File: config.mk
export PLATFORM = ihp-sg13g2
export DESIGN_NAME = control_unit
export DESIGN_NICKNAME = d
export VERILOG_FILES = /design/src/rtl/cpu_defs_pkg.sv /design/src/rtl/instr_decode.sv /design/src/rtl/control_unit.sv
export SDC_FILE = /design/constraint.sdc
export NUM_CORES = 1
export LEC_CHECK = 0
export BUFFER_PORTS_ARGS = -buffer_cell sg13g2_buf_2
export CORE_MARGIN = 20
export CORE_UTILIZATION = 60
export CTS_BUF_LIST = sg13g2_buf_4 sg13g2_buf_8
export DETAILED_ROUTE_END_ITERATION = 8
export PLACE_DENSITY = 0.89
export REMOVE_ABC_BUFFERS = 1
export SLEW_MARGIN = 20
export SYNTH_ARGS = -nofsm -noshare
export SYNTH_HDL_FRONTEND = slang
export SYNTH_SLANG_ARGS = --single-unit
File: constraint.sdc
create_clock -name clk -period 3.5 [get_ports clk]
set_clock_uncertainty 0.2 [all_clocks]
set_input_delay 0.175 -clock clk [delete_from_list [all_inputs] [get_ports clk]]
set_output_delay 0.175 -clock clk [all_outputs]
set_load 0.005 [all_outputs]
File: src/rtl/cpu_defs_pkg.sv
// Shared definitions for the 16-bit CPU: opcodes, write-back source codes,
// control FSM states and the branch-offset sign extension.
package cpu_defs;

    typedef enum logic [2:0] {
        OpAdd  = 3'b000,
        OpSub  = 3'b001,
        OpNop  = 3'b010,
        OpHalt = 3'b011,
        OpOut  = 3'b100,
        OpLdi  = 3'b101,
        OpJump = 3'b110,
        OpRep  = 3'b111
    } opcode_e;

    typedef enum logic [1:0] {
        WbAlu  = 2'b00,
        WbImm  = 2'b01,
        WbRdB  = 2'b10,
        WbTemp = 2'b11
    } wb_sel_e;

    typedef enum logic [2:0] {
        StFetch   = 3'd0,
        StExec    = 3'd1,
        StSwap    = 3'd2,
        StOutWait = 3'd3,
        StHalt    = 3'd4
    } state_e;

    function automatic logic [15:0] sext10(input logic [9:0] v);
        return {{6{v[9]}}, v};
    endfunction

endpackage

File: src/rtl/instr_decode.sv
// Combinational field extraction and opcode decode of the instruction register.
module instr_decode
    import cpu_defs::*;
(
    input  logic [15:0] ir_i,
    output opcode_e     opcode_o,
    output logic [2:0]  rd_o,
    output logic [2:0]  rs_o,
    output logic [15:0] imm_o,
    output logic [15:0] offset_o
);

    assign opcode_o = opcode_e'(ir_i[15:13]);
    assign rd_o     = ir_i[12:10];
    assign rs_o     = ir_i[9:7];
    assign imm_o    = {6'b0, ir_i[9:0]};
    assign offset_o = sext10(ir_i[9:0]);

endmodule

File: src/rtl/control_unit.sv
// Multi-cycle control unit: fetch/execute FSM, PC, IR, swap temp and the
// ready/valid output port.
module control_unit
    import cpu_defs::*;
#(
    parameter logic [15:0] PC_RESET = 16'h0000
) (
    input  logic        clk,
    input  logic        reset,
    output logic [15:0] pc,
    input  logic [15:0] instruction,
    output logic [2:0]  rf_raddr_a,
    output logic [2:0]  rf_raddr_b,
    input  logic [15:0] rf_rdata_a,
    output logic        rf_we,
    output logic [2:0]  rf_waddr,
    output logic [1:0]  wb_sel,
    output logic        alu_op,
    output logic [15:0] imm,
    output logic        out_valid,
    input  logic        out_ready,
    output logic [15:0] out_data,
    output logic        halted,
    output logic [15:0] swap_temp
);

    state_e      state_q, state_d;
    logic [15:0] pc_q, pc_d;
    logic [15:0] ir_q, ir_d;
    logic [15:0] temp_q, temp_d;
    logic [15:0] out_data_q, out_data_d;
    logic        out_valid_q, out_valid_d;
    logic        halted_q, halted_d;

    opcode_e     opcode;
    logic [2:0]  rd;
    logic [2:0]  rs;
    logic [15:0] offset;
    logic [15:0] pc_inc;
    wb_sel_e     wb_sel_c;

    instr_decode u_decode (
        .ir_i     (ir_q),
        .opcode_o (opcode),
        .rd_o     (rd),
        .rs_o     (rs),
        .imm_o    (imm),
        .offset_o (offset)
    );

    assign pc_inc = pc_q + 16'd1;

    always_comb begin
        state_d     = state_q;
        pc_d        = pc_q;
        ir_d        = ir_q;
        temp_d      = temp_q;
        out_data_d  = out_data_q;
        out_valid_d = out_valid_q;
        halted_d    = halted_q;
        rf_we       = 1'b0;
        rf_waddr    = rd;
        wb_sel_c    = WbAlu;
        alu_op      = 1'b0;

        unique case (state_q)
            StFetch: begin
                ir_d    = instruction;
                state_d = StExec;
            end
            StExec: begin
                state_d = StFetch;
                pc_d    = pc_inc;
                case (opcode)
                    OpAdd, OpSub: begin
                        rf_we  = 1'b1;
                        alu_op = (opcode == OpSub);
                    end
                    OpLdi: begin
                        rf_we    = 1'b1;
                        wb_sel_c = WbImm;
                    end
                    OpNop: ;
                    OpJump: begin
                        // Offset is relative to the jump's own address.
                        if (rf_rdata_a == 16'h0000) begin
                            pc_d = pc_q + offset;
                        end
                    end
                    OpRep: begin
                        rf_we    = 1'b1;
                        wb_sel_c = WbRdB;
                        temp_d   = rf_rdata_a;
                        pc_d     = pc_q;
                        state_d  = StSwap;
                    end
                    OpOut: begin
                        out_data_d  = rf_rdata_a;
                        out_valid_d = 1'b1;
                        pc_d        = pc_q;
                        state_d     = StOutWait;
                    end
                    OpHalt: begin
                        halted_d = 1'b1;
                        pc_d     = pc_q;
                        state_d  = StHalt;
                    end
                endcase
            end
            StSwap: begin
                rf_we    = 1'b1;
                rf_waddr = rs;
                wb_sel_c = WbTemp;
                pc_d     = pc_inc;
                state_d  = StFetch;
            end
            StOutWait: begin
                if (out_ready) begin
                    out_valid_d = 1'b0;
                    pc_d        = pc_inc;
                    state_d     = StFetch;
                end
            end
            StHalt: ;
            default: state_d = StFetch;
        endcase
    end

    always_ff @(posedge clk or posedge reset) begin
        if (reset) begin
            state_q     <= StFetch;
            pc_q        <= PC_RESET;
            ir_q        <= 16'h0000;
            temp_q      <= 16'h0000;
            out_data_q  <= 16'h0000;
            out_valid_q <= 1'b0;
            halted_q    <= 1'b0;
        end else begin
            state_q     <= state_d;
            pc_q        <= pc_d;
            ir_q        <= ir_d;
            temp_q      <= temp_d;
            out_data_q  <= out_data_d;
            out_valid_q <= out_valid_d;
            halted_q    <= halted_d;
        end
    end

    assign pc         = pc_q;
    assign rf_raddr_a = ir_q[12:10];
    assign rf_raddr_b = ir_q[9:7];
    assign wb_sel     = wb_sel_c;
    assign out_valid  = out_valid_q;
    assign out_data   = out_data_q;
    assign halted     = halted_q;
    assign swap_temp  = temp_q;

endmodule

File: ihp-sg13g2_excerpts/config.mk
# Some lines of ihp-sg13g2/config.mk
# The design's config.mk overrides what is set with ?=.
export DONT_USE_CELLS += \
sg13g2_lgcp_1 \
sg13g2_sighold \
sg13g2_slgcp_1 \
sg13g2_dfrbp_2
export IO_PLACER_V ?= Metal2
export IO_PLACER_H ?= Metal3
export CORE_MARGIN ?= 17.5
export PLACE_DENSITY ?= 0.65
export MIN_ROUTING_LAYER    ?= Metal2
export MAX_ROUTING_LAYER    ?= Metal5
File: ihp-sg13g2_excerpts/tech.lef
# Some lines of ihp-sg13g2/lef/sg13g2_tech.lef
LAYER Metal1
  TYPE ROUTING ;
  DIRECTION HORIZONTAL ;
  PITCH 0.42 ;
  WIDTH 0.16 ;
END Metal1
LAYER Metal2
  TYPE ROUTING ;
  DIRECTION VERTICAL ;
  PITCH 0.48 ;
  WIDTH 0.20 ;
END Metal2
LAYER Metal3
  TYPE ROUTING ;
  DIRECTION HORIZONTAL ;
  PITCH 0.42 ;
  WIDTH 0.20 ;
END Metal3
LAYER Metal4
  TYPE ROUTING ;
  DIRECTION VERTICAL ;
  PITCH 0.48 ;
  WIDTH 0.20 ;
END Metal4
LAYER Metal5
  TYPE ROUTING ;
  DIRECTION HORIZONTAL ;
  PITCH 0.42 ;
  WIDTH 0.20 ;
END Metal5
# Some lines of ihp-sg13g2/lef/sg13g2_stdcell.lef
SITE CoreSite
  CLASS CORE ;
  SIZE 0.48 BY 3.78 ;
END CoreSite
File: ihp-sg13g2_excerpts/setRC.tcl
# Some lines of ihp-sg13g2/setRC.tcl
# kohm/um and pF/um, for estimates until the routed wires are extracted.
set_layer_rc -layer Metal2 -resistance 2.53519E-03 -capacitance 1.69121E-04
set_layer_rc -layer Metal3 -resistance 1.54329E-03 -capacitance 1.82832E-04
set_layer_rc -layer Metal4 -resistance 6.31424E-04 -capacitance 1.66454E-04
set_layer_rc -layer Metal5 -resistance 6.84051E-04 -capacitance 8.57431E-05
set_wire_rc -signal -resistance 2.07259E-03 -capacitance 1.73072E-04
set_wire_rc -clock -resistance 2.48603E-03 -capacitance 1.44812E-04
File: ihp-sg13g2_excerpts/cells.lib
/* Excerpt of the cell library that the flow read, with its values unchanged. It holds, for a
   selection of cell families, the type with the most instances after synthesis of run 1. It also
   covers part of the worst setup path after synthesis of run 1. Some of that path's arcs have their
   delay table, with only the index points near the path's slews and loads. Of an arc's conditions,
   only those that set its delay on the path are kept. Everything else is left out. */
/* ihp-sg13g2/lib/sg13g2_stdcell_typ_1p20V_25C.lib */
library (sg13g2_stdcell_typ_1p20V_25C) {
  delay_model : table_lookup;
  capacitive_load_unit (1,pf);
  leakage_power_unit : "1pW";
  time_unit : "1ns";
  voltage_unit : "1V";
  nom_temperature : 25;
  nom_voltage : 1.2;
  operating_conditions (sg13g2_stdcell_typ_1p20V_25C) {
    process : 1;
    temperature : 25;
    voltage : 1.2;
  }
  lu_table_template (TIMING_DELAY_7x7ds1) {
    variable_1 : input_net_transition;
    variable_2 : total_output_net_capacitance;
  }
  cell (sg13g2_a21o_1) {
    area : 12.7008;
    pin (X) {
      direction : "output";
      function : "((A1*A2)+B1)";
      timing () {
        related_pin : "A1";
        timing_sense : positive_unate;
        timing_type : combinational;
        when : "!B1";
        cell_rise (TIMING_DELAY_7x7ds1) {
          index_1 ("0.0186, 0.0966");
          index_2 ("0.001, 0.0234");
          values ( \
            "0.0807687, 0.15146", \
            "0.116643, 0.187459" \
          );
        }
      }
    }
    pin (A1) {
      direction : "input";
      capacitance : 0.00271758;
    }
    pin (A2) {
      direction : "input";
      capacitance : 0.00280734;
    }
    pin (B1) {
      direction : "input";
      capacitance : 0.00263163;
    }
  }
  cell (sg13g2_and3_2) {
    area : 12.7008;
    pin (X) {
      direction : "output";
      function : "(A*B*C)";
      timing () {
        related_pin : "C";
        timing_sense : positive_unate;
        timing_type : combinational;
        cell_rise (TIMING_DELAY_7x7ds1) {
          index_1 ("0.0186, 0.0966");
          index_2 ("0.001, 0.0468, 0.078");
          values ( \
            "0.125011, 0.213921, 0.259106", \
            "0.155033, 0.24422, 0.289768" \
          );
        }
      }
    }
    pin (A) {
      direction : "input";
      capacitance : 0.00255446;
    }
    pin (B) {
      direction : "input";
      capacitance : 0.00252396;
    }
    pin (C) {
      direction : "input";
      capacitance : 0.00252784;
    }
  }
  cell (sg13g2_buf_16) {
    area : 45.36;
    pin (X) {
      direction : "output";
      function : "A";
      timing () {
        related_pin : "A";
        timing_sense : positive_unate;
        timing_type : combinational;
        cell_rise (TIMING_DELAY_7x7ds1) {
          index_1 ("0.0966, 0.174");
          index_2 ("0.001, 0.3744");
          values ( \
            "0.09361, 0.168776", \
            "0.118026, 0.195208" \
          );
        }
      }
    }
    pin (A) {
      direction : "input";
      capacitance : 0.0170499;
    }
  }
  cell (sg13g2_dfrbpq_1) {
    area : 48.9888;
    cell_leakage_power : 510.516;
    pin (Q) {
      direction : "output";
      function : "IQ";
    }
    pin (CLK) {
      direction : "input";
      capacitance : 0.00276968;
    }
    pin (D) {
      direction : "input";
      capacitance : 0.00141962;
    }
    pin (RESET_B) {
      direction : "input";
      capacitance : 0.00508666;
    }
    ff (IQ,IQN) {
      clear : "RESET_B'";
      clocked_on : "CLK";
      next_state : "D";
    }
  }
  cell (sg13g2_mux2_1) {
    area : 18.144;
    cell_leakage_power : 246.339;
    pin (X) {
      direction : "output";
      function : "(!S*A0)+(S*A1)";
    }
    pin (A0) {
      direction : "input";
      capacitance : 0.00278055;
    }
    pin (A1) {
      direction : "input";
      capacitance : 0.00288461;
    }
    pin (S) {
      direction : "input";
      capacitance : 0.00505031;
    }
  }
  cell (sg13g2_nand4_1) {
    area : 10.8864;
    pin (Y) {
      direction : "output";
      function : "!(A*B*C*D)";
      timing () {
        related_pin : "D";
        timing_sense : negative_unate;
        timing_type : combinational;
        cell_fall (TIMING_DELAY_7x7ds1) {
          index_1 ("0.0186, 0.0966");
          index_2 ("0.001, 0.0234");
          values ( \
            "0.0829563, 0.26089", \
            "0.108794, 0.289985" \
          );
        }
      }
    }
    pin (A) {
      direction : "input";
      capacitance : 0.00287103;
    }
    pin (B) {
      direction : "input";
      capacitance : 0.00301034;
    }
    pin (C) {
      direction : "input";
      capacitance : 0.00302907;
    }
    pin (D) {
      direction : "input";
      capacitance : 0.00299934;
    }
  }
  cell (sg13g2_nor2_2) {
    area : 10.8864;
    pin (Y) {
      direction : "output";
      function : "!(A+B)";
      timing () {
        related_pin : "B";
        timing_sense : negative_unate;
        timing_type : combinational;
        cell_rise (TIMING_DELAY_7x7ds1) {
          index_1 ("0.0966, 0.174");
          index_2 ("0.001, 0.0234, 0.039");
          values ( \
            "0.0515849, 0.133242, 0.179925", \
            "0.062146, 0.161613, 0.212425" \
          );
        }
      }
    }
    pin (A) {
      direction : "input";
      capacitance : 0.00580332;
    }
    pin (B) {
      direction : "input";
      capacitance : 0.00560432;
    }
  }
  cell (sg13g2_o21ai_1) {
    area : 9.072;
    cell_leakage_power : 126.64;
    pin (Y) {
      direction : "output";
      function : "!((A1+A2)*B1)";
    }
    pin (A1) {
      direction : "input";
      capacitance : 0.00337155;
    }
    pin (A2) {
      direction : "input";
      capacitance : 0.0033406;
    }
    pin (B1) {
      direction : "input";
      capacitance : 0.00320963;
    }
  }
}
======== Cells and area after synthesis of run 1, for the excerpt's cell types ========
instances and area
  cell type         count  total area (sq um)
  dfrbpq_1          69     3380.2
  mux2_1            47     852.8
  o21ai_1           36     326.6
  nand4_1           8      87.1
  a21o_1            7      88.9
  nor2_2            3      32.7
  buf_16            1      45.4
  and3_2            1      12.7
  other types (31)  284    2748.6
  all cells         456    7574.9

======== Worst setup path after synthesis of run 1, arc by arc ========
Ideal clock, no wire load.
launch
  path kind ............................... flip-flop to flip-flop
  clock arrival at the launching flip-flop .. 0.0000 ns
arc by arc
  cell type  arc     transitions  slew at the input (ns)  load capacitance (pF)  cell delay (ns)
  dfrbpq_1   CLK->Q  rise->rise   0.0000                  0.0223                 0.2094
  buf_16     A->X    rise->rise   0.0990                  0.0323                 0.1007
  and4_2     B->X    rise->rise   0.0257                  0.0088                 0.1756
  and3_2     C->X    rise->rise   0.0532                  0.0092                 0.1543
  nand4_1    D->Y    rise->fall   0.0468                  0.0087                 0.1542
  nor2_2     B->Y    fall->rise   0.1323                  0.0203                 0.1340
  and2_2     B->X    rise->rise   0.1163                  0.0112                 0.1439
  nand3b_1   A_N->Y  rise->rise   0.0433                  0.0027                 0.0704
  a21o_1     A1->X   rise->rise   0.0476                  0.0029                 0.1001
  nand4_1    A->Y    rise->fall   0.0286                  0.0014                 0.0639
at the end point
  arrival ................................. 1.3065 ns
  required time ........................... 3.1676 ns
  setup slack ............................. 1.8612 ns

==> metrics.cfg, run 1 <==
[outcome]
status=complete, but fails checks
violations=fanout limit

[layout]
seq_area_sq_mm=0.003380
final_cell_mix=107 x buf_2, 69 x dfrbpq_1, 47 x mux2_1
layout_commonest_cell=buf_2
fillCellCount=499
num_antenna_cells=0
area_delta_synth_final_pct=22.16
layout-drive-gt1-share_pct=22.55
multi_input_area_sq_mm=0.003475
nets=638
layoutNonFillerInstCount=612

[timing]
slew_headroom_pct=74.60
rsz0062_at_grt=no
drv_fanout=1
fmax_mhz=505.8
hold_viol=0
setup-tns-final_ns=0
timing.final.crit_share_pct=56.48
setup_viol=0
drv_slew=0
timing.final.crit_period_ns=1.977
tightestPinTransition_ns=0.6368

[routing]
wirelength_microns=17610
route.metal4.wl_microns=1412
metal2_length_microns=9323
ant_nets=0
wire_per_inst_microns=28.77
vias=4011
drtIter0Drc=364
first_pass_iters=4
metal3_length_microns=6869
drc=0
vias_per_cell=6.554

[worst_hold_path]
min_path_type=register to register

[pwr]
cellPowerDensity_mw_per_mm2=393.5
ir_worst_vdd_v=0.007688
power_leakage_nw=263.7

[synth]
synth.top_cell.area_share_pct=44.62
yosysWarnings=1
syn_area_sq_mm=0.007575
syn_area_per_cell_sq_um=16.61
yosysTopAreaCell=dfrbpq_1
muxShareOfSynthArea_pct=11.26
ys_seq_area_share_pct=44.62
synth_cell_types=39
yosys.area_share.simple_pct=20.81
synth_comb_area_leader=simple AND/OR/NAND/NOR gates
synth_xor_xnor_area_share_pct=3.066
synth_compound_area_share_pct=10.73
postSynthCellCount=456
synth_area_leaders=dfrbpq_1 45%, mux2_1 11%, o21ai_1 4.3%, buf_1 3.4%, nand2_1 3.4%
synth_seq_cells=69

[critical_path]
crit_arrival_ns=1.98
rrSetupSlack_ns=1.53
path_cells=dlygate4sd3_1 > buf_2 > nor4_1 > and3_1 > nand4_1 > buf_1 > buf_1 > a21oi_1 > nand2_1 > a21oi_1 > xnor2_1
critPathLaunchType=input pin
end_kind=register
slowest_delay_ns=0.37
critPathKind=input pin to register
cp.required_ns=3.50
critPathSlowestCell=dlygate4sd3_1
cp_max_fo=8

[grt]
overflow=0
grt_max_degree=17
first_global_vias=3857
antenna_found_initial=0
grt_usage_pct=10.24
grt_pass1_wl_microns=26900

[die]
coreArea_sq_mm=0.01226
rows=29
die-area_sq_mm=0.02321
pin_count=114
die_h_microns=152.4
die_x_microns=152.4
tapCellCount=0
initial_core_util_pct=61.79

[clock_tree]
numCtsBuffers=17
clk_latency_ns=0.33
clk_pin_slew_ns=0.03
post-cts-setup-buffer-count=0
htreeDepth=4
clockRootBuffer=buf_4
cts_buffer_depth=2
cts.sinks=69
cts_tree=built

[job]
drv_cap=0

[placement]
place_inst=550
place_hpwl_microns=12890
port_buffers=107
gp_congestion=0.5547

-- final timing paths --
check | startpoint | cells after the start | endpoint
min | pc[8] | 1 | pc[8]
max in group asynchronous | reset | 7 | pc[5]
min in group asynchronous | reset | 3 | swap_temp[12]
min reg2reg | pc[8] | 1 | pc[8]
max | rf_rdata_a[6] | 11 | pc[3]
max reg2reg | state_q[0] | 7 | swap_temp[2]
-- worst max-delay path: cells and delay by family --
kind / cells / cell delay, ns
AO/OA/AOI/OAI: 2 / 0.20
XOR/XNOR: 1 / 0.10
buffers and inverters: 4 / 0.82
AND/OR/NAND/NOR: 4 / 0.70
-- power by group --
| part | internal [W] | switching [W] | total, W |
|---|---|---|---|
| clock network | 0.000353 | 0.000220 | 0.000573 |
| registers | 0.00153 | 0.000195 | 0.00173 |
| logic | 0.000652 | 0.000688 | 0.00134 |
| total | 0.00254 | 0.00110 | 0.00364 |
-- layout make-up --
cell class,count,share of cell area (%)
repair buffers,181,19.63
clock buffers,17,4.235
multi-input cells,312,37.55
tie cells,6,0.4706
clock inverters,11,0.6471
flip-flops and latches,69,36.53
inverters,16,0.9412
-- synth_stat cells (all sizes together) --
| cell | instances |
|---|---|
| nand4 | 8 |
| or2 | 6 |
| tielo | 1 |
| inv | 16 |
| o21ai | 36 |
| nand3 | 13 |
| or4 | 2 |
| nor4 | 12 |
| dfrbpq | 69 |
| nor3 | 20 |
| mux2 | 47 |
| or3 | 5 |
| a21o | 7 |
| a22oi | 6 |
| and3 | 8 |
| nand2b | 7 |
| nor2 | 25 |
| xor2 | 7 |
| and4 | 3 |
| a221oi | 3 |
| a21oi | 30 |
| nand3b | 6 |
| nand2 | 38 |
| buf | 58 |
| xnor2 | 9 |
| and2 | 9 |
| nor2b | 5 |
-- routing by layer --
layer	part of all wire, %	vias to the layer above	track usage, %
Metal2	53	1862	28.31
Metal3	39	226	13.30
Metal4	8.0	4	1.398
Metal5	0.023	-	0
Metal1	-	1919	-
-- flip-flops by register name, indices dropped and copies added (netlist names) --
register / cells
halted: 1
ir_q: 16
out_data: 16
out_valid: 1
pc: 16
state_q: 3
swap_temp: 16
-- cells by family after synthesis --
kind of cell | count (synthesis)
other | 1
muxes | 47
DFF | 69
and+or+nand+nor | 167
buffers and inverters | 74
xor gates and xnor gates | 16
AOI/OAI and AO/OA | 82
-- what timing repair did --
action                                 CTS  global route
endpoints found under the hold margin   54             0
hold buffers                            34             0
gates resized for setup                  0             0
-- metrics by stage --
stage / instance area (sq um) / total power [W] / utilization, % / hold slack (ns) / setup slack (ns)
floorplan: 6985 / 0.002455 / - / 0.07057 / 1.584
global placement: 8246 / 0.002953 / 67.26 / 0.06661 / 1.631
detailed placement: 8246 / 0.003011 / 67.26 / 0.06844 / 1.606
CTS: 9253 / 0.003620 / 75.48 / 0.07985 / 1.574
global route: 9253 / 0.003824 / 75.48 / 0.08809 / 1.380
finish: 9253 / 0.003641 / 75.48 / 0.07378 / 1.523
No activity file was read; power rests on OpenSTA's default activity.
==> run 2, diff against run 1 <==
--- a/config.mk
+++ b/config.mk
@@ -5,12 +5,13 @@
 export SDC_FILE = /design/constraint.sdc
 export NUM_CORES = 1
 export LEC_CHECK = 0
+export ABC_AREA = 1
 export BUFFER_PORTS_ARGS = -buffer_cell sg13g2_buf_2
 export CORE_MARGIN = 20
-export CORE_UTILIZATION = 60
+export CORE_UTILIZATION = 49
 export CTS_BUF_LIST = sg13g2_buf_4 sg13g2_buf_8
 export DETAILED_ROUTE_END_ITERATION = 8
-export PLACE_DENSITY = 0.89
+export PLACE_DENSITY = 0.79
 export REMOVE_ABC_BUFFERS = 1
 export SLEW_MARGIN = 20
 export SYNTH_ARGS = -nofsm -noshare
==> constraint.sdc (replaced) <==
create_clock -name clk -period 1.7 [get_ports clk]
set_clock_uncertainty 0.2 [all_clocks]
set_input_delay 0.085 -clock clk [delete_from_list [all_inputs] [get_ports clk]]
set_output_delay 0.085 -clock clk [all_outputs]
set_load 0.005 [all_outputs]
==> metrics.cfg, run 2 <==
[placement]
port_buffers=107
place_hpwl_microns=12950
dpl_worst_slack_ns=-0.3415
gp_congestion=0.5187
place_inst=638

[die]
coreArea_sq_mm=0.01339
die_h_microns=158.3
tapCellCount=0
initial_core_util_pct=51.23
rows=30
die-area_sq_mm=0.02507
die_x_microns=158.3
pin_count=114

[critical_path]
r2r_start=pc[1]
critPathSlowestCell=dfrbpq_2
cp.required_ns=1.72
critPathLaunchType=register
cp_max_fo=2
end_kind=register
timing.rr.end=pc[15]
rrSetupSlack_ns=-0.27
critPathKind=register to register
slowest_delay_ns=0.20
crit_arrival_ns=1.99
rr_worst_depth=26
cp_common_cell=nor2_2

[timing]
finalWorstSetupSlack_ns=-0.2712
drv_fanout=1
timing.final.crit_share_pct=116.0
fmax_mhz=507.3
slew_headroom_pct=89.65
tightestPinTransition_ns=0.2596
timing.final.crit_period_ns=1.971
rsz0062_at_grt=yes
drv_slew=0
hold_viol=0
setup_viol=9

[outcome]
status=complete, but fails checks
violations=fanout limit, setup timing

[synth]
yosysWarnings=1
synth_area_leaders=dfrbpq_1 49%, nand2_1 8.1%, o21ai_1 7.1%, inv_1 4.9%, a21oi_1 4.2%
synth_cell_types=26
synth.top_cell.area_share_pct=49.28
syn_area_sq_mm=0.006860
ys_seq_area_share_pct=49.28
synth_most_common_cell=nand2_1
synth_commonest_cells=77 x nand2_1, 69 x dfrbpq_1, 62 x inv_1, 54 x o21ai_1, 35 x buf_1
synth_seq_cells=69
syn_area_per_cell_sq_um=14.41
postSynthCellCount=476
ys.flop_type=dfrbpq_1
yosysTopAreaCell=dfrbpq_1

[clock_tree]
clockRootBuffer=buf_4
cts_tree=built
cts_buffer_depth=2
clk_pin_slew_ns=0.04
cts.sinks=69
numCtsBuffers=17
htreeDepth=4
clk_latency_ns=0.33

[routing]
drc=0
metal3_length_microns=6874
vias_per_cell=5.727
vias=4112
route.metal4.wl_microns=1126
wire_per_inst_microns=24.46
metal2_length_microns=9556
ant_nets=0
wirelength_microns=17570
drtIter0Drc=280
first_pass_iters=5

[layout]
area_delta_synth_final_pct=38.59
seq_area_sq_mm=0.003384
multi_input_area_sq_mm=0.002894
layout-drive-gt1-share_pct=25.07
final_core_util_pct=71.00
num_antenna_cells=0
fillCellCount=598
layoutNonFillerInstCount=718
nets=744
final_cell_mix=116 x buf_2, 92 x buf_1, 72 x inv_1
layout_commonest_cell=buf_2

[pwr]
cellPowerDensity_mw_per_mm2=860.1
power_leakage_nw=320.1
ir_worst_vdd_v=0.02314

[grt]
overflow=0
antenna_found_initial=0
grt_pass1_wl_microns=26830
grt_max_degree=17
first_global_vias=4010
grt_usage_pct=9.653

[worst_hold_path]
hold_end=out_valid
min_path_cells=3
min_path_type=input pin to register
min_from=out_ready

[job]
drv_cap=0

-- run 2: cell count changes after synthesis, moves of 7 or more --
cell | previous run | this run
buf_8 | 7 | 0
inv_2 | 0 | 8
inv_1 | 16 | 62
a22oi_1 | 6 | 13
mux2_1 | 47 | 11
o21ai_1 | 36 | 54
nor3_1 | 19 | 6
nor2_2 | 3 | 10
buf_2 | 9 | 1
nand2_1 | 35 | 77
and3_1 | 7 | 0
-- run 2: worst max path at each step --
stage / startpoint / to / slack (ns) / cells past startpoint
after floorplan: state_q[0] / swap_temp[0] / -0.28 / 4
after global placement: pc[1] / pc[15] / -0.20 / 26
after detailed placement: pc[1] / pc[15] / -0.34 / 17
after CTS: pc[1] / pc[15] / -0.22 / 17
after global routing: pc[1] / pc[15] / -0.42 / 26
final: pc[1] / pc[15] / -0.27 / 26
-- run 2: cells by family (layout without fill, tap and decap cells) --
logic type | Yosys count | after routing | share of synthesized area, %
AO/OA/AOI/OAI | 101 | 101 | 13.83
XOR/XNOR | 17 | 17 | 3.597
buffers and inverters | 106 | 343 | 9.601
flip-flops | 69 | 69 | 49.28
multiplexers | 11 | 11 | 2.909
other | 1 | 6 | 0.1058
AND/OR/NAND/NOR | 171 | 171 | 20.68
-- run 2: layer usage --
| layer | GRT usage, % | vias to the layer above | part of all wire, % |
|---|---|---|---|
| Metal5 | 0 | - | 0.034 |
| Metal4 | 0.3145 | 2 | 6.4 |
| Metal3 | 13.17 | 191 | 39 |
| Metal2 | 26.75 | 1875 | 54 |
| Metal1 | - | 2044 | - |
-- run 2: timing repair --
action                                 in CTS  in global routing
cloned                                      0                  0
setup buffers                              30                  7
resized for setup                          17                 15
pin swaps                                   7                 13
setup endpoints to repair                  10                 12
endpoints found under the hold margin      53                  0
hold buffers                               34                  0
-- run 2: cell type report --
type | instances | share of cell area (%)
Sequential cell | 69 | 35.59
Multi-Input combinational cell | 300 | 30.44
Timing Repair Buffer | 245 | 24.58
Inverter | 70 | 4.179
Clock buffer | 17 | 4.122
Clock inverter | 11 | 0.6298
Tie cell | 6 | 0.4580
-- run 2: power breakdown --
group | switching [W] | internal [W] | total (W)
clock network | 0.000476 | 0.000728 | 0.00120
logic | 0.00180 | 0.00160 | 0.00340
registers | 0.000335 | 0.00323 | 0.00357
-- run 2: stage by stage --
step                      instance area (sq um)  hold WS, ns  power (W)  TNS, ns
after floorplan                            6633     -0.03613   0.005148   -5.183
after global placement                     8241      0.03452   0.006474  -0.4976
after detailed placement                   8241      0.04022   0.006606   -1.866
after CTS                                  9524      0.05333   0.008171   -1.520
after global routing                       9507      0.04259   0.008686   -2.949
final                                      9507      0.06261   0.008177   -1.538
-- run 2: worst max-delay path, delay by kind of cell (launching register included) --
kind | cells | cell delay (ns)
AND/OR/NAND/NOR | 15 | 0.92
buffers and inverters | 9 | 0.34
flip-flops | 1 | 0.20
AO/OA/AOI/OAI | 1 | 0.10
XOR/XNOR | 1 | 0.08
==> run 3, diff against run 2 <==
--- a/config.mk
+++ b/config.mk
@@ -8,10 +8,10 @@
 export ABC_AREA = 1
 export BUFFER_PORTS_ARGS = -buffer_cell sg13g2_buf_2
 export CORE_MARGIN = 20
-export CORE_UTILIZATION = 49
+export CORE_UTILIZATION = 55
 export CTS_BUF_LIST = sg13g2_buf_4 sg13g2_buf_8
 export DETAILED_ROUTE_END_ITERATION = 8
-export PLACE_DENSITY = 0.79
+export PLACE_DENSITY = 0.84
 export REMOVE_ABC_BUFFERS = 1
 export SLEW_MARGIN = 20
 export SYNTH_ARGS = -nofsm -noshare
==> constraint.sdc (replaced) <==
create_clock -name clk -period 2 [get_ports clk]
set_clock_uncertainty 0.2 [all_clocks]
set_input_delay 0.1 -clock clk [delete_from_list [all_inputs] [get_ports clk]]
set_output_delay 0.1 -clock clk [all_outputs]
set_load 0.005 [all_outputs]
==> metrics.cfg, run 3 (synthesis results as in run 2) <==
[layout]
layout-drive-gt1-share_pct=24.04
fillCellCount=505
area_delta_synth_final_pct=32.64
multi_input_area_sq_mm=0.002858
layoutNonFillerInstCount=674
layout_commonest_cell=buf_2
seq_area_sq_mm=0.003382
final_cell_mix=111 x buf_2, 73 x inv_1, 70 x nand2_1
nets=700
num_antenna_cells=0

[clock_tree]
clk_latency_ns=0.33
numCtsBuffers=17
cts_tree=built
cts_buffer_depth=2
clockRootBuffer=buf_4
htreeDepth=4
cts.sinks=69
clk_pin_slew_ns=0.03

[critical_path]
end_kind=register
critPathSlowestCell=dfrbpq_1
timing.rr.end=pc[15]
crit_path_end=pc[15]
critPathLaunchType=register
rr_worst_depth=26
critPathKind=register to register
crit_start=pc[1]
slowest_delay_ns=0.19
cp_max_fo=3
cp_common_cell=nor2_2
rrSetupSlack_ns=-0.02
crit_arrival_ns=2.04
r2r_start=pc[1]
cp.required_ns=2.01

[grt]
overflow=0
first_global_vias=3756
grt_usage_pct=9.751
grt_max_degree=17
antenna_found_initial=0
grt_pass1_wl_microns=25440

[timing]
slew_headroom_pct=88.18
timing.final.crit_period_ns=2.022
drv_slew=0
fmax_mhz=494.6
timing.final.crit_share_pct=101.1
setup_viol=1
finalWorstSetupSlack_ns=-0.02175
rsz0062_at_grt=yes
drv_fanout=1
tightestPinTransition_ns=0.2965
hold_viol=0

[routing]
vias_per_cell=5.813
first_pass_iters=5
wire_per_inst_microns=24.95
vias=3918
wirelength_microns=16820
drtIter0Drc=190
drc=0
ant_nets=0

[placement]
dpl_worst_slack_ns=-0.06007
port_buffers=107
place_hpwl_microns=12280
place_inst=593
gp_congestion=0.5618

[die]
rows=28
initial_core_util_pct=58.21
die-area_sq_mm=0.02301
die_h_microns=151.7
coreArea_sq_mm=0.01179
die_x_microns=151.7
pin_count=114
tapCellCount=0

[outcome]
violations=fanout limit, setup timing
status=complete, but fails checks

[worst_hold_path]
min_path_type=register to register

[pwr]
switchingPower_w=0.002107
cellPowerDensity_mw_per_mm2=729.4
power_leakage_nw=237.0
combinationalPowerShare_pct=38.8
p_int_w=0.004529
ir_worst_vdd_v=0.008194
switching_share_pct=31.75
p_clk_share_pct=15.2
total_power_w=0.006637
seqPwrFrac_pct=46.0

[job]
drv_cap=0

==> run 3: through the flow <==
stage          hold slack (ns)  cell area [sq um]  util (%)  setup TNS (ns)
4_1_cts                0.08004               8945     75.89        -0.01852
3_5_place_dp           0.06893               7904     67.06        -0.06007
5_1_grt                0.07951               9099     77.20         -0.4211
2_1_floorplan         -0.02113               6633         -               0
6_report               0.07699               9099     77.20        -0.02175
3_3_place_gp           0.05267               7904     67.06               0
==> run 3: final cells by class <==
cell class                      instances  area share [%]
Clock buffer                           17           4.307
Clock inverter                         11          0.6580
Inverter                               70           4.347
Multi-Input combinational cell        300           31.41
Sequential cell                        69           37.17
Tie cell                                6          0.4786
Timing Repair Buffer                  201           21.64
==> run 3: worst min path at each step <==
| stage | start | endpoint | slack [ns] | cells after the start |
|---|---|---|---|---|
| after floorplan | out_ready | out_valid | -0.02 | 1 |
| after global placement | out_ready | out_valid | 0.05 | 2 |
| after detailed placement | out_ready | out_valid | 0.07 | 2 |
| after CTS | pc[15] | pc[15] | 0.08 | 1 |
| after global routing | out_ready | out_valid | 0.08 | 3 |
| final | pc[15] | pc[15] | 0.08 | 1 |
==> run 3: power groups by stage <==
stage,clock [W],sequential (W),combinational [W]
2_1_floorplan,0,0.00304,0.00134
6_report,0.00101,0.00305,0.00257
4_1_cts,0.00102,0.00305,0.00244
5_1_grt,0.00109,0.00310,0.00284
3_5_place_dp,0,0.00306,0.00236
3_3_place_gp,0,0.00304,0.00226
==> run 3: repair_timing <==
| action | CTS | global route |
|---|---|---|
| setup buffers | 4 | 16 |
| resized for setup | 2 | 13 |
| hold endpoints to repair | 56 | 0 |
| pin swaps | 5 | 19 |
| hold buffers | 34 | 0 |
| setup endpoints to repair | 1 | 6 |
==> run 3: critical path, delay by kind of cell, from the launching register on <==
family | cells | cell delay, ns
flops | 1 | 0.19
buf+inv | 9 | 0.39
simple gates | 15 | 0.95
xor+xnor | 1 | 0.08
compound gates | 1 | 0.11
==> run 3: routing by layer <==
layer,part of all wire (%),wire length [microns],vias to the layer above,global-route usage [%]
Metal5,0.14,23,-,0
Metal4,5.8,983,4,0.6119
Metal3,40,6670,169,13.70
Metal2,54,9141,1781,26.33
Metal1,-,-,1964,-
